Note: the PDK is modified. The flow below ran on IHP SG13G2 with a modified .lib file, in which the cells' delays, pin capacitances and power were randomly rescaled. The results are therefore not those of the original IHP SG13G2. The other PDK files (.lef, .gds, wire RC) are unchanged.

File: src/rtl/fp_pkg.sv
// Shared floating-point datapath constants and types.
//   MW  : mantissa width including the hidden bit
//   EW  : biased exponent width
//   LZW : width of a leading-zero count / shift amount (holds 0..MW)
package fp_pkg;

  localparam int unsigned MW  = 24;
  localparam int unsigned EW  = 8;
  localparam int unsigned LZW = 5;

  // Classification of a normalizer result.
  typedef enum logic [1:0] {
    RES_NORM,
    RES_UFLOW,
    RES_ZERO
  } res_kind_e;

endpackage

File: src/rtl/mant_normalizer_shiftleft.sv
// Combinational logarithmic left barrel shifter, the mirror image of the
// existing right shifter. Zero fill; bits shifted past the MSB are lost.
//   din  : W-bit operand
//   sel  : SW-bit shift amount (stages of 16/8/4/2/1 for SW = 5)
//   dout : din << sel
module shiftleft
  import fp_pkg::*;
#(
  parameter int unsigned W  = fp_pkg::MW,
  parameter int unsigned SW = fp_pkg::LZW
) (
  input  logic [W-1:0]  din,
  input  logic [SW-1:0] sel,
  output logic [W-1:0]  dout
);

  logic [W-1:0] stage;

  // Largest stage first: 16, 8, 4, 2, 1.
  always_comb begin
    stage = din;
    for (int unsigned k = 0; k < SW; k++) begin
      if (sel[SW-1-k]) begin
        stage = stage << (1 << (SW - 1 - k));
      end
    end
    dout = stage;
  end

endmodule

File: src/rtl/mant_normalizer.sv
// Two-stage mantissa normalizer with valid/ready handshaking on both sides.
// S1 captures the raw mantissa, exponent and its leading-zero count;
// S2 captures the left-justified mantissa, adjusted exponent and flags.
//   clk, rst             : clock, synchronous active-high reset
//   in_valid/in_ready    : input handshake
//   in_mant, in_exp      : unnormalized mantissa and its biased exponent
//   out_valid/out_ready  : output handshake
//   out_mant, out_exp    : normalized mantissa and adjusted exponent
//   out_zero             : input mantissa was zero
//   out_uflow            : shift clamped to the exponent; exponent forced to 0
module mant_normalizer #(
  parameter int unsigned MW = fp_pkg::MW,
  parameter int unsigned EW = fp_pkg::EW
) (
  input  logic          clk,
  input  logic          rst,
  input  logic          in_valid,
  output logic          in_ready,
  input  logic [MW-1:0] in_mant,
  input  logic [EW-1:0] in_exp,
  output logic          out_valid,
  input  logic          out_ready,
  output logic [MW-1:0] out_mant,
  output logic [EW-1:0] out_exp,
  output logic          out_zero,
  output logic          out_uflow
);

  import fp_pkg::*;

  logic           s1_valid;
  logic [MW-1:0]  s1_mant;
  logic [EW-1:0]  s1_exp;
  logic [LZW-1:0] s1_lzc;

  logic           s1_load;
  logic           s2_load;
  logic [LZW-1:0] lzc_c;

  res_kind_e      kind;
  logic [EW-1:0]  lzc_ext;
  logic [LZW-1:0] shamt;
  logic [MW-1:0]  shifted;
  logic [MW-1:0]  n_mant;
  logic [EW-1:0]  n_exp;

  assign s2_load  = s1_valid & (~out_valid | out_ready);
  assign in_ready = ~s1_valid | s2_load;
  assign s1_load  = in_valid & in_ready;

  // Leading-zero count: scanning upward, the highest set bit wins.
  always_comb begin
    lzc_c = LZW'(MW);
    for (int unsigned i = 0; i < MW; i++) begin
      if (in_mant[i]) begin
        lzc_c = LZW'(MW - 1 - i);
      end
    end
  end

  // When lzc exceeds the exponent, the exponent is below MW and fits the
  // shift-amount width, so its low bits are the clamped shift.
  always_comb begin
    lzc_ext = EW'(s1_lzc);
    kind    = RES_NORM;
    shamt   = s1_lzc;
    if (s1_mant == '0) begin
      kind  = RES_ZERO;
      shamt = '0;
    end else if (lzc_ext > s1_exp) begin
      kind  = RES_UFLOW;
      shamt = s1_exp[LZW-1:0];
    end
  end

  shiftleft #(
    .W  (MW),
    .SW (LZW)
  ) u_shiftleft (
    .din  (s1_mant),
    .sel  (shamt),
    .dout (shifted)
  );

  always_comb begin
    n_mant = (kind == RES_ZERO) ? '0 : shifted;
    n_exp  = (kind == RES_NORM) ? (s1_exp - lzc_ext) : '0;
  end

  always_ff @(posedge clk) begin
    if (rst) begin
      s1_valid  <= 1'b0;
      s1_mant   <= '0;
      s1_exp    <= '0;
      s1_lzc    <= '0;
      out_valid <= 1'b0;
      out_mant  <= '0;
      out_exp   <= '0;
      out_zero  <= 1'b0;
      out_uflow <= 1'b0;
    end else begin
      s1_valid  <= s1_load | (s1_valid & ~s2_load);
      out_valid <= s2_load | (out_valid & ~out_ready);
      if (s1_load) begin
        s1_mant <= in_mant;
        s1_exp  <= in_exp;
        s1_lzc  <= lzc_c;
      end
      if (s2_load) begin
        out_mant  <= n_mant;
        out_exp   <= n_exp;
        out_zero  <= (kind == RES_ZERO);
        out_uflow <= (kind == RES_UFLOW);
      end
    end
  end

endmodule
File: config.mk
export PLATFORM = ihp-sg13g2
export DESIGN_NAME = mant_normalizer
export DESIGN_NICKNAME = d
export VERILOG_FILES = /design/src/rtl/fp_pkg.sv /design/src/rtl/mant_normalizer_shiftleft.sv /design/src/rtl/mant_normalizer.sv
export SDC_FILE = /design/constraint.sdc
export NUM_CORES = 1
export LEC_CHECK = 0
export ABC_CLOCK_PERIOD_IN_PS = 3200
export BUFFER_PORTS_ARGS = -buffer_cell sg13g2_buf_2
export CORE_UTILIZATION = 25
export CTS_CLUSTER_DIAMETER = 100
export CTS_CLUSTER_SIZE = 7
export DETAILED_ROUTE_END_ITERATION = 7
export LIB_FILES = /design/modified/sg13g2_stdcell_typ_1p20V_25C.lib
export PLACE_DENSITY = 0.37
export SYNTH_ARGS = -nofsm -noshare
export SYNTH_HDL_FRONTEND = slang
export SYNTH_SLANG_ARGS = --single-unit
File: constraint.sdc
create_clock -name clk -period 3.2 [get_ports clk]
set_input_delay 0.32 -clock clk [delete_from_list [all_inputs] [get_ports clk]]
set_output_delay 0.32 -clock clk [all_outputs]
set_load 0.1 [all_outputs]
File: ihp-sg13g2_excerpts/config.mk
# Excerpt of ihp-sg13g2/config.mk
# The design's config.mk overrides what is set with ?=.
export DONT_USE_CELLS += \
sg13g2_lgcp_1 \
sg13g2_sighold \
sg13g2_slgcp_1 \
sg13g2_dfrbp_2
export MIN_ROUTING_LAYER    ?= Metal2
export MAX_ROUTING_LAYER    ?= Metal5
File: ihp-sg13g2_excerpts/tech.lef
# Excerpt of ihp-sg13g2/lef/sg13g2_tech.lef
LAYER Metal1
  TYPE ROUTING ;
  DIRECTION HORIZONTAL ;
  PITCH 0.42 ;
  WIDTH 0.16 ;
END Metal1
LAYER Metal2
  TYPE ROUTING ;
  DIRECTION VERTICAL ;
  PITCH 0.48 ;
  WIDTH 0.20 ;
END Metal2
LAYER Metal3
  TYPE ROUTING ;
  DIRECTION HORIZONTAL ;
  PITCH 0.42 ;
  WIDTH 0.20 ;
END Metal3
LAYER Metal4
  TYPE ROUTING ;
  DIRECTION VERTICAL ;
  PITCH 0.48 ;
  WIDTH 0.20 ;
END Metal4
LAYER Metal5
  TYPE ROUTING ;
  DIRECTION HORIZONTAL ;
  PITCH 0.42 ;
  WIDTH 0.20 ;
END Metal5
# Excerpt of ihp-sg13g2/lef/sg13g2_stdcell.lef
SITE CoreSite
  CLASS CORE ;
  SIZE 0.48 BY 3.78 ;
END CoreSite
File: ihp-sg13g2_excerpts/setRC.tcl
# Excerpt of ihp-sg13g2/setRC.tcl
# kohm/um and pF/um, for estimates until the routed wires are extracted.
set_layer_rc -layer Metal2 -resistance 2.53519E-03 -capacitance 1.69121E-04
set_layer_rc -layer Metal3 -resistance 1.54329E-03 -capacitance 1.82832E-04
set_layer_rc -layer Metal4 -resistance 6.31424E-04 -capacitance 1.66454E-04
set_layer_rc -layer Metal5 -resistance 6.84051E-04 -capacitance 8.57431E-05
set_wire_rc -signal -resistance 2.07259E-03 -capacitance 1.73072E-04
set_wire_rc -clock -resistance 2.48603E-03 -capacitance 1.44812E-04
File: ihp-sg13g2_excerpts/modified/cells.lib
/* modified .lib (not the original values) */
/* An excerpt, not the whole library; the values are the modified ones that the flow read. Cells:
   for some kinds of gate, the type with the most total area after synthesis. It also covers part of
   the worst setup path after layout. Some of that path's arcs have their delay table, with only the
   index points near the path's slews and loads. Where several tables fit an arc's edges, the
   slowest sets its delay; tables that set no delay on this path are left out. Further tables are
   examples, with their first few index points only. Other cells, attributes and tables are omitted.
   */
/* /design/modified/sg13g2_stdcell_typ_1p20V_25C.lib (modified) */
library (sg13g2_stdcell_typ_1p20V_25C) {
  delay_model : table_lookup;
  capacitive_load_unit (1,pf);
  leakage_power_unit : "1pW";
  time_unit : "1ns";
  voltage_unit : "1V";
  input_threshold_pct_fall : 50;
  input_threshold_pct_rise : 50;
  nom_voltage : 1.2;
  output_threshold_pct_fall : 50;
  output_threshold_pct_rise : 50;
  slew_lower_threshold_pct_fall : 20;
  slew_lower_threshold_pct_rise : 20;
  slew_upper_threshold_pct_fall : 80;
  slew_upper_threshold_pct_rise : 80;
  power_lut_template (POWER_7x7ds1) {
    variable_1 : input_transition_time;
    variable_2 : total_output_net_capacitance;
  }
  lu_table_template (TIMING_DELAY_7x7ds1) {
    variable_1 : input_net_transition;
    variable_2 : total_output_net_capacitance;
  }
  power_lut_template (passive_POWER_7x1ds1) {
    variable_1 : input_transition_time;
  }
  cell (sg13g2_a21oi_1) {
    area : 9.072;
    cell_leakage_power : 84.713;
    pin (Y) {
      direction : "output";
      function : "!((A1*A2)+B1)";
      internal_power () {
        related_pin : "B1";
        rise_power (POWER_7x7ds1) {
          index_1 ("0.0186, 0.0966");
          index_2 ("0.001, 0.0234, 0.039");
          values ( \
            "0.00220478, 0.00264468, 0.0026041", \
            "0.00214634, 0.00240001, 0.00244723" \
          );
        }
      }
    }
    pin (A1) {
      direction : "input";
      capacitance : 0.00352629;
    }
    pin (A2) {
      direction : "input";
      capacitance : 0.0035679;
    }
    pin (B1) {
      direction : "input";
      capacitance : 0.0033676;
    }
  }
  cell (sg13g2_a221oi_1) {
    area : 14.5152;
    pin (Y) {
      direction : "output";
      function : "!((A1*A2)+(B1*B2)+C1)";
      timing () {
        related_pin : "B2";
        timing_sense : negative_unate;
        timing_type : combinational;
        when : "(A1 * !A2 * B1 * !C1)";
        cell_rise (TIMING_DELAY_7x7ds1) {
          index_1 ("0.0186, 0.0966");
          index_2 ("0.001, 0.0234");
          values ( \
            "0.149197, 0.426591", \
            "0.189411, 0.46925" \
          );
        }
      }
    }
    pin (A1) {
      direction : "input";
      capacitance : 0.00347086;
    }
    pin (A2) {
      direction : "input";
      capacitance : 0.00351289;
    }
    pin (B1) {
      direction : "input";
      capacitance : 0.0034217;
    }
    pin (B2) {
      direction : "input";
      capacitance : 0.00353409;
    }
    pin (C1) {
      direction : "input";
      capacitance : 0.0033414;
    }
  }
  cell (sg13g2_and2_1) {
    area : 9.072;
    cell_leakage_power : 94.9509;
    pin (X) {
      direction : "output";
      function : "(A*B)";
      timing () {
        related_pin : "A";
        timing_sense : positive_unate;
        timing_type : combinational;
        cell_rise (TIMING_DELAY_7x7ds1) {
          index_1 ("0.0186, 0.0966, 0.174");
          index_2 ("0.001, 0.0234, 0.039");
          values ( \
            "0.0570158, 0.116171, 0.153755", \
            "0.084699, 0.144691, 0.18221", \
            "0.102865, 0.163568, 0.201281" \
          );
        }
      }
    }
    pin (A) {
      direction : "input";
      capacitance : 0.00292394;
    }
    pin (B) {
      direction : "input";
      capacitance : 0.00291654;
    }
  }
  cell (sg13g2_buf_1) {
    area : 7.2576;
    cell_leakage_power : 58.468;
    pin (X) {
      direction : "output";
      function : "A";
      timing () {
        related_pin : "A";
        timing_sense : positive_unate;
        timing_type : combinational;
        cell_rise (TIMING_DELAY_7x7ds1) {
          index_1 ("0.174, 0.3294, 0.6408");
          index_2 ("0.039, 0.0648");
          values ( \
            "0.23149, 0.309181", \
            "0.265881, 0.343221", \
            "0.315486, 0.392728" \
          );
        }
      }
    }
    pin (A) {
      direction : "input";
      capacitance : 0.00242183;
    }
  }
  cell (sg13g2_dfrbpq_1) {
    area : 48.9888;
    cell_leakage_power : 357.361;
    pin (Q) {
      direction : "output";
      function : "IQ";
      timing () {
        related_pin : "CLK";
        timing_sense : non_unate;
        timing_type : rising_edge;
        cell_fall (TIMING_DELAY_7x7ds1) {
          index_1 ("0.0186, 0.0966");
          index_2 ("0.001, 0.0234, 0.039");
          values ( \
            "0.135771, 0.184024, 0.214483", \
            "0.168867, 0.217231, 0.247811" \
          );
        }
      }
    }
    pin (CLK) {
      direction : "input";
      capacitance : 0.00213265;
      internal_power () {
        rise_power (passive_POWER_7x1ds1) {
          index_1 ("0.0186, 0.0966");
          values ( \
            "0.00894791, 0.00863501" \
          );
        }
      }
    }
    pin (D) {
      direction : "input";
      capacitance : 0.00109311;
    }
    pin (RESET_B) {
      direction : "input";
      capacitance : 0.00391673;
    }
    ff (IQ,IQN) {
      clear : "RESET_B'";
      clocked_on : "CLK";
      next_state : "D";
    }
  }
  cell (sg13g2_inv_1) {
    area : 5.4432;
    cell_leakage_power : 28.9815;
    pin (Y) {
      direction : "output";
      function : "!(A)";
      timing () {
        related_pin : "A";
        timing_sense : negative_unate;
        timing_type : combinational;
        cell_rise (TIMING_DELAY_7x7ds1) {
          index_1 ("0.0186, 0.0966");
          index_2 ("0.001, 0.0234, 0.039");
          values ( \
            "0.0183026, 0.0755582, 0.114042", \
            "0.0354517, 0.113367, 0.153384" \
          );
        }
      }
    }
    pin (A) {
      direction : "input";
      capacitance : 0.00298215;
    }
  }
  cell (sg13g2_mux2_1) {
    area : 18.144;
    cell_leakage_power : 162.584;
    pin (X) {
      direction : "output";
      function : "(!S*A0)+(S*A1)";
    }
    pin (A0) {
      direction : "input";
      capacitance : 0.00219663;
    }
    pin (A1) {
      direction : "input";
      capacitance : 0.00227884;
    }
    pin (S) {
      direction : "input";
      capacitance : 0.00398974;
    }
  }
  cell (sg13g2_mux2_2) {
    area : 19.9584;
    pin (X) {
      direction : "output";
      function : "(!S*A0)+(S*A1)";
      timing () {
        related_pin : "S";
        timing_sense : negative_unate;
        timing_type : combinational;
        when : "(A0 * !A1)";
        cell_fall (TIMING_DELAY_7x7ds1) {
          index_1 ("0.0966, 0.174, 0.3294, 0.6408");
          index_2 ("0.001, 0.0468");
          values ( \
            "0.230047, 0.323874", \
            "0.255403, 0.348998", \
            "0.291867, 0.38541", \
            "0.345088, 0.438455" \
          );
        }
      }
    }
    pin (A0) {
      direction : "input";
      capacitance : 0.00218994;
    }
    pin (A1) {
      direction : "input";
      capacitance : 0.00227146;
    }
    pin (S) {
      direction : "input";
      capacitance : 0.00398332;
    }
  }
  cell (sg13g2_nand2_1) {
    area : 7.2576;
    cell_leakage_power : 48.7474;
    pin (Y) {
      direction : "output";
      function : "!(A*B)";
      internal_power () {
        related_pin : "B";
        rise_power (POWER_7x7ds1) {
          index_1 ("0.0186, 0.0966");
          index_2 ("0.001, 0.0234, 0.039");
          values ( \
            "0.00247441, 0.00266157, 0.00263026", \
            "0.0022809, 0.00248889, 0.00249548" \
          );
        }
      }
    }
    pin (A) {
      direction : "input";
      capacitance : 0.00225103;
    }
    pin (B) {
      direction : "input";
      capacitance : 0.00232293;
    }
  }
  cell (sg13g2_nand2b_1) {
    area : 9.072;
    pin (Y) {
      direction : "output";
      function : "!(!A_N*B)";
      timing () {
        related_pin : "A_N";
        timing_sense : positive_unate;
        timing_type : combinational;
        cell_rise (TIMING_DELAY_7x7ds1) {
          index_1 ("0.0186, 0.0966, 0.174, 0.3294");
          index_2 ("0.001, 0.0234");
          values ( \
            "0.0541735, 0.122266", \
            "0.0888587, 0.157544", \
            "0.110734, 0.180048", \
            "0.141558, 0.213201" \
          );
        }
      }
    }
    pin (A_N) {
      direction : "input";
      capacitance : 0.0017489;
    }
    pin (B) {
      direction : "input";
      capacitance : 0.00235979;
    }
  }
  cell (sg13g2_nor2_1) {
    area : 7.2576;
    cell_leakage_power : 53.9003;
    pin (Y) {
      direction : "output";
      function : "!(A+B)";
    }
    pin (A) {
      direction : "input";
      capacitance : 0.00288865;
    }
    pin (B) {
      direction : "input";
      capacitance : 0.00277311;
    }
  }
  cell (sg13g2_nor2b_2) {
    area : 12.7008;
    pin (Y) {
      direction : "output";
      function : "!(A+!B_N)";
      timing () {
        related_pin : "B_N";
        timing_sense : positive_unate;
        timing_type : combinational;
        cell_fall (TIMING_DELAY_7x7ds1) {
          index_1 ("0.0186, 0.0966");
          index_2 ("0.001, 0.0468");
          values ( \
            "0.110678, 0.205048", \
            "0.168807, 0.264835" \
          );
        }
      }
    }
    pin (A) {
      direction : "input";
      capacitance : 0.00538807;
    }
    pin (B_N) {
      direction : "input";
      capacitance : 0.00254645;
    }
  }
  cell (sg13g2_o21ai_1) {
    area : 9.072;
    cell_leakage_power : 48.1232;
    pin (Y) {
      direction : "output";
      function : "!((A1+A2)*B1)";
      timing () {
        related_pin : "A2";
        timing_sense : negative_unate;
        timing_type : combinational;
        cell_rise (TIMING_DELAY_7x7ds1) {
          index_1 ("0.0966, 0.174");
          index_2 ("0.001, 0.0234");
          values ( \
            "0.143273, 0.410747", \
            "0.176923, 0.467476" \
          );
        }
      }
    }
    pin (A1) {
      direction : "input";
      capacitance : 0.00343898;
    }
    pin (A2) {
      direction : "input";
      capacitance : 0.00340741;
    }
    pin (B1) {
      direction : "input";
      capacitance : 0.00327382;
    }
  }
  cell (sg13g2_or2_1) {
    area : 9.072;
    cell_leakage_power : 59.7454;
    pin (X) {
      direction : "output";
      function : "(A+B)";
      timing () {
        related_pin : "A";
        timing_sense : positive_unate;
        timing_type : combinational;
        cell_rise (TIMING_DELAY_7x7ds1) {
          index_1 ("0.0186, 0.0966");
          index_2 ("0.001, 0.0234");
          values ( \
            "0.072713, 0.15782", \
            "0.120654, 0.206436" \
          );
        }
      }
    }
    pin (A) {
      direction : "input";
      capacitance : 0.00237;
    }
    pin (B) {
      direction : "input";
      capacitance : 0.00220524;
    }
  }
  cell (sg13g2_tiehi) {
    area : 7.2576;
    cell_leakage_power : 30.1944;
    pin (L_HI) {
      direction : "output";
      function : "1";
    }
  }
  cell (sg13g2_xnor2_1) {
    area : 14.5152;
    cell_leakage_power : 149.971;
    pin (Y) {
      direction : "output";
      function : "!(A^B)";
      timing () {
        related_pin : "A";
        timing_sense : non_unate;
        timing_type : combinational;
        cell_rise (TIMING_DELAY_7x7ds1) {
          index_1 ("0.0186, 0.0966");
          index_2 ("0.001, 0.0234");
          values ( \
            "0.069627, 0.238611", \
            "0.10488, 0.279786" \
          );
        }
      }
    }
    pin (A) {
      direction : "input";
      capacitance : 0.0062964;
    }
    pin (B) {
      direction : "input";
      capacitance : 0.00569891;
    }
  }
}
Results with the modified .lib:
**Word-level counts from Yosys, hierarchy flattened**

Cells that the tools add are included.

- $add $sub $neg: 1
- $lt $le $gt $ge: 1
- Equality and inequality tests: 2
- Muxes and demuxes: 35
- Bitwise logic cells: 12
- Reductions and logical operators: 2

Operators with widths:

| operator | count |
|---|---|
| $mux 24 | 6 |
| $mux 5 | 25 |
| $logic_not 24->1 | 1 |
| $gt 5x8->1 | 1 |
| $mux 8 | 1 |
| $sub 8x5->8 | 1 |
| $and 1x1->1 | 4 |
| $mux 4 | 1 |
| $not 1->1 | 4 |
| $or 1x1->1 | 4 |
| $eq 2x1->1 const B | 1 |
| $eq 2x2->1 const B | 1 |
| $logic_not 2->1 | 1 |
| $mux 2 | 1 |
| $mux 1 | 1 |

- Register bits after elaboration: 73
- Bits of input ports: 36
- Output and inout port bits: 36
- Logic and storage cells: 62

**Depth between registers and ports, before layout**

- Word-level depth: 24
- Mapped depth: 14
- Gate-level depth less buffers: 9

**Cells and area by module**

Synthesis repeated with hierarchy kept, for this count alone.

- Cells, all modules: 640
- Area, all modules: 9232.9 um^2

By module, submodules not included:

| module | instances | cells an instance | area an instance (um^2) | seq. area each (um^2) |
|---|---|---|---|---|
| mant_normalizer | 1 | 448 | 6809.4 | 3576.2 |
| shiftleft | 1 | 192 | 2423.5 | 0.0 |

**Worst setup path after synthesis**

OpenSTA, ideal clock, no wires.

- Path kind: register to register
- Start: reg s1_lzc[1]
- End: reg out_mant[14]
- Setup time: 114 ps
- Arrival: 2381 ps
- Data required time: 3086 ps
- Slack: 705 ps
- Stages on the path, launching flop included: 13
- Buffers on the path: 3
- Period minus slack after synthesis: 2495 ps
- Path through: dfrbpq_1 > buf_16 > nand2b_2 > a221oi_1 > o21ai_1 > a221oi_1 > buf_4 > mux2_2 > buf_8 > mux2_1 > a221oi_1 > o21ai_1 > a21oi_1

- Cells in the longest elaborated chain, start to end: 9
- Elaborated cells on any way between the ends: 12
- Those cells by class: order compare (1); eq/ne (1); mux (10)

Ends and longest elaborated chain:

| item | RTL line | text |
|---|---|---|
| start, declared | mant_normalizer.sv:34 | `logic [LZW-1:0] s1_lzc;` |
| start signal, assigned | mant_normalizer.sv:107 | `s1_lzc <= lzc_c;` |
| $gt 5x8->1 | mant_normalizer.sv:70 | `end else if (lzc_ext > s1_exp) begin` |
| $mux 5 | mant_normalizer.sv:70 |  |
| $mux 5 | mant_normalizer.sv:67 | `if (s1_mant == '0) begin` |
| $mux 24 (5 in a row) | mant_normalizer_shiftleft.sv:23 | `if (sel[SW-1-k]) begin` |
| $mux 24 * | mant_normalizer.sv:86 | `n_mant = (kind == RES_ZERO) ? '0 : shifted;` |
| end signal, assigned | mant_normalizer.sv:110 | `out_mant <= n_mant;` |
| end, declared | mant_normalizer.sv:23 | `output logic [MW-1:0] out_mant,` |

Mark *: on every way between the ends. The rest lies on a longest branch, timed or not.
A chain may end at the register's enable or synchronous reset.

**Worst setup path after layout**

- Start: reg s1_lzc[0]
- End: reg out_mant[6]

The elaborated chain is that of the path after synthesis.

**Use of the excerpt's cells after synthesis**

Instances and area:

| library cell | count | area of all instances (um^2) |
|---|---|---|
| dfrbpq_1 | 73 | 3576.2 |
| nand2_1 | 106 | 769.3 |
| a21oi_1 | 76 | 689.5 |
| mux2_1 | 20 | 362.9 |
| o21ai_1 | 39 | 353.8 |
| nor2_1 | 44 | 319.3 |
| a221oi_1 | 20 | 290.3 |
| buf_1 | 39 | 283.0 |
| and2_1 | 26 | 235.9 |
| mux2_2 | 11 | 219.5 |
| inv_1 | 29 | 157.9 |
| nand2b_1 | 12 | 108.9 |
| or2_1 | 10 | 90.7 |
| xnor2_1 | 6 | 87.1 |
| nor2b_2 | 1 | 12.7 |
| tiehi | 1 | 7.3 |
| other types (25) | 159 | 2092.8 |
| all cells | 672 | 9657.0 |

**Slew, load and delay along the final worst setup path**

With extracted wires. A load is pins plus wire; the timer also models wire resistance, so a delay can differ from the table's value at that load.

- Path kind: register to register
- Clock arrival at the launching flip-flop: 0.3375 ns

Arcs:

| library cell | arc | transitions | wire delay to the input (ns) | input slew (ns) | load capacitance (pF) | arc delay (ns) | output arrival (ns) |
|---|---|---|---|---|---|---|---|
| dfrbpq_1 | CLK->Q | rise->fall | 0.0000 | 0.0306 | 0.0238 | 0.1898 | 0.5273 |
| nor2b_2 | B_N->Y | fall->fall | 0.0004 | 0.0696 | 0.0170 | 0.1819 | 0.7096 |
| a221oi_1 | B2->Y | fall->rise | 0.0001 | 0.0718 | 0.0162 | 0.3664 | 1.0760 |
| o21ai_1 | A2->Y | rise->fall | 0.0002 | 0.3618 | 0.0143 | 0.3042 | 1.3805 |
| a221oi_1 | B1->Y | fall->rise | 0.0001 | 0.2228 | 0.0095 | 0.3239 | 1.7044 |
| buf_1 | A->X | rise->rise | 0.0001 | 0.2556 | 0.0398 | 0.2516 | 1.9561 |
| mux2_2 | S->X | rise->fall | 0.0005 | 0.1816 | 0.0142 | 0.2840 | 2.2407 |
| nor3_1 | C->Y | fall->rise | 0.0001 | 0.0616 | 0.0164 | 0.3287 | 2.5695 |
| a22oi_1 | A2->Y | rise->fall | 0.0002 | 0.4020 | 0.0095 | 0.2707 | 2.8404 |
| o21ai_1 | A2->Y | fall->rise | 0.0002 | 0.1719 | 0.0041 | 0.2160 | 3.0566 |
| nand2b_1 | A_N->Y | rise->rise | 0.0000 | 0.1601 | 0.0020 | 0.1099 | 3.1666 |

- Arrival: 3.1666 ns
- Data required time: 3.4421 ns
- Slack: 0.2756 ns

Results with the modified .lib:
==> results by group <==
Clock tree
  – Clk buf depth: 2
  – Skew-Pair Late Insertion Delay: between 0.3 and 0.4 ns
  – H-Tree Level Count: 4
  – CTS Hold Bufs: 0
  – CTS Buf Count: 17
  – TritonCTS clock tree: done
  – Post-CTS Setup Inserts: 0
  – Clock Pin Slew Worst Setup and Hold Paths: 0.03 ns
  – Sink Count: 73
  – Clock root cell: buf_8

Worst setup path
  – Startpoint types: flop
  – CP required: 3.44 ns
  – Kind of critical path: reg -> reg
  – CP max FO: 8
  – Critical Path Sink Type: flop
  – CP max stage cell: a221oi_1
  – Critical-path cell list: nor2b_2 -> a221oi_1 -> o21ai_1 -> a221oi_1 -> buf_1 -> mux2_2 -> nor3_1 -> a22oi_1 -> o21ai_1 -> nand2b_1
  – Worst endpoint data arrival time: 3.17 ns
  – Slowest stage delay, CP: around 0.37 ns

Logic synthesis
  – Compound-Gate Fraction of Synth Area: between 15 and 20%
  – Simple-gate share of the synthesized area: 25.0%
  – Number of synthesized register bits: 73
  – Post-synthesis sequential area ratio: about 37%
  – Mux cell area share after synthesis: around 8.8%
  – Cell Area, Synth: slightly below 0.01 mm2
  – Post-Syn Area per Cell: around 14 um2
  – Largest family of logic cells by synthesized area: simple AND/OR/NAND/NOR gates
  – Ys flop type: dfrbpq_1
  – Xor-xnor portion of the synthesized cell area: between 1.5 and 2%
  – Synth Instances: between 600 and 700
  – Count of cell types in the netlist: approximately 40
  – YS warnings: 1

Place
  – Dpl hpwl: 21100 um
  – Placement Cell Area: approximately 0.011 mm2
  – DP Worst Slack: between 0.2 and 0.3 ns
  – I/O Buffers: around 70
  – RePlAce Congestion: ~0.53
  – Placed Cells: around 820

Timing
  – Period utilization: 91.4%
  – Final hold slack: between 0.15 and 0.2 ns
  – Rel. slew slack: between 80% and 90%
  – Final setup margin: about 0.28 ns
  – Setup TNS: 0 ns
  – Min cycle time layout: between 2 and 3 ns
  – Fmax: ~0.34 GHz
  – Pins over their fanout limit: 1
  – Final Skew: 0.00991 ns
  – Final hold viol count: 0
  – Number of endpoints failing setup at the final stage: 0
  – Least-Margin Pin Slew: 0.481 ns
  – Max Slew Vio Count: 0
  – RSZ-0062 raised after global routing: false

Cells and area
  – Share of layout cells above drive strength 1: a little over an eighth
  – Diode count: 0
  – Most frequent cells in the layout: nand2_1, a21oi_1, buf_1
  – Most common cell after layout, fill and taps aside: nand2_1
  – Area grow syn2layout: 18.1%
  – Non-Filler Instances: ~850
  – Nets: just under 900
  – Final Cell Area: approximately 0.011 mm2
  – Layout Utilization: a little under a third

Power and ir drop
  – Pleak: around 890 nW
  – Pwr Total: 2.54 mW
  – Worst VDD drop: around 6900 uV
  – Pwr Density: approximately 220 mW/mm2

Min path
  – Hold crit path type: in -> reg

Routing
  – Drt first pass iters: 4
  – Routed wire per std cell: roughly 30 um
  – Drt total wl: around 25000 um
  – First DRT Iteration DRCs: approximately 230
  – Metal4 wire length: approximately 660 um
  – DR vias/cell: a little over 6
  – DRC: 0
  – DR vias: 5228
  – Max Used Layer: Metal4
  – Post-DRT Antenna Nets: 0
  – Metal3 wire len: about 12000 um
  – WL Metal2: 12300 um

Die
  – Initial Util: 25.6%
  – Full die area: around 0.054 mm2
  – # rows: just over 50
  – Count of boundary I/O pins: 72
  – Die width: around 230 um
  – CORE AREA: 0.0378 mm2
  – Die Y: 232 um
  – Tap cell count: 0

GRT
  – GR Overflow Total: 0
  – Total GRT Usage: between 6 and 7%
  – Largest net degree at the start of global routing: 17
  – Vias in the first global route: between 5000 and 6000
  – Initial antenna violation count: 0
  – First-pass GRT wire length: about 40000 um

Outcome
  – Violated checks: max-fanout violations
  – Status: finished, violations left

Flow run
  – Max-cap violations: 0
[critical path: cells and delay by family (launching register included)]
kind	cells	cell delay, ns
AO/OA/AOI/OAI	5	1.48
buffers and inverters	1	0.25
flip-flops	1	0.19
multiplexers	1	0.28
AND/OR/NAND/NOR	3	0.62
[synth_stat cells, drive strengths merged (7+ instances only)]
cell type  number  area share [%]
dfrbpq         73              37
nor2           46             3.5
mux2           31             6.0
or2            11             1.1
buf            65             7.7
a22oi          27             3.0
and2           26             2.4
nand3          25             2.3
nor3           16             1.6
nand2b         13             1.3
nor2b          10            0.98
mux4            7             2.8
a21o            9             1.2
a221oi         20             3.0
inv            30             1.7
a21oi          77             7.3
nand2         108             8.2
o21ai          39             3.7
nor4           12             1.5
[metal layers]
| metal | vias up | global-route usage (%) |
|---|---|---|
| Metal5 | - | 0 |
| Metal1 | 2675 | - |
| Metal2 | 2433 | 14.4 |
| Metal3 | 120 | 11.4 |
| Metal4 | 0 | 0 |
[kinds of logic after synthesis]
family                    count (synthesis)
and+or+nand+nor                         283
other                                     1
buffers and inverters                    95
xor gates and xnor gates                 10
DFF                                      73
muxes                                    38
AOI/OAI and AO/OA                       172
[power by group]
group          internal, mW  switching (mW)  total [mW]
Sequential             1.04          0.0271        1.07
Clock                 0.816           0.311        1.13
Combinational         0.122           0.224       0.346
[worst paths after layout]
kind / start / end / slack (ns) / depth (start not counted)
max: s1_lzc[0] / out_mant[6] / 0.28 / 10
min: in_exp[3] / s1_exp[3] / 0.18 / 3
max reg2reg: s1_lzc[0] / out_mant[6] / 0.28 / 10
min reg2reg: out_mant[6] / out_mant[6] / 0.27 / 2
[registers in the layout, summed over array words and instances (netlist names)]
signal,cells
out_zero,1
out_exp,8
s1_mant,24
s1_exp,8
s1_valid,1
out_uflow,1
out_valid,1
s1_lzc,5
out_mant,24
[timing repair]
item,in CTS,in global routing
endpoints found under the setup margin,0,2
endpoints found under the hold margin,0,0
resized for setup,0,0
[cell type report]
class / count / area, um2
clock buffer: 24 / 800
timing repair buffer: 142 / 1160
inverter: 30 / 169
multi-input combinational: 503 / 5160
sequential: 73 / 3580
fill: 2629 / 26400
tie: 73 / 530
Power figures use the tool's default switching activity.
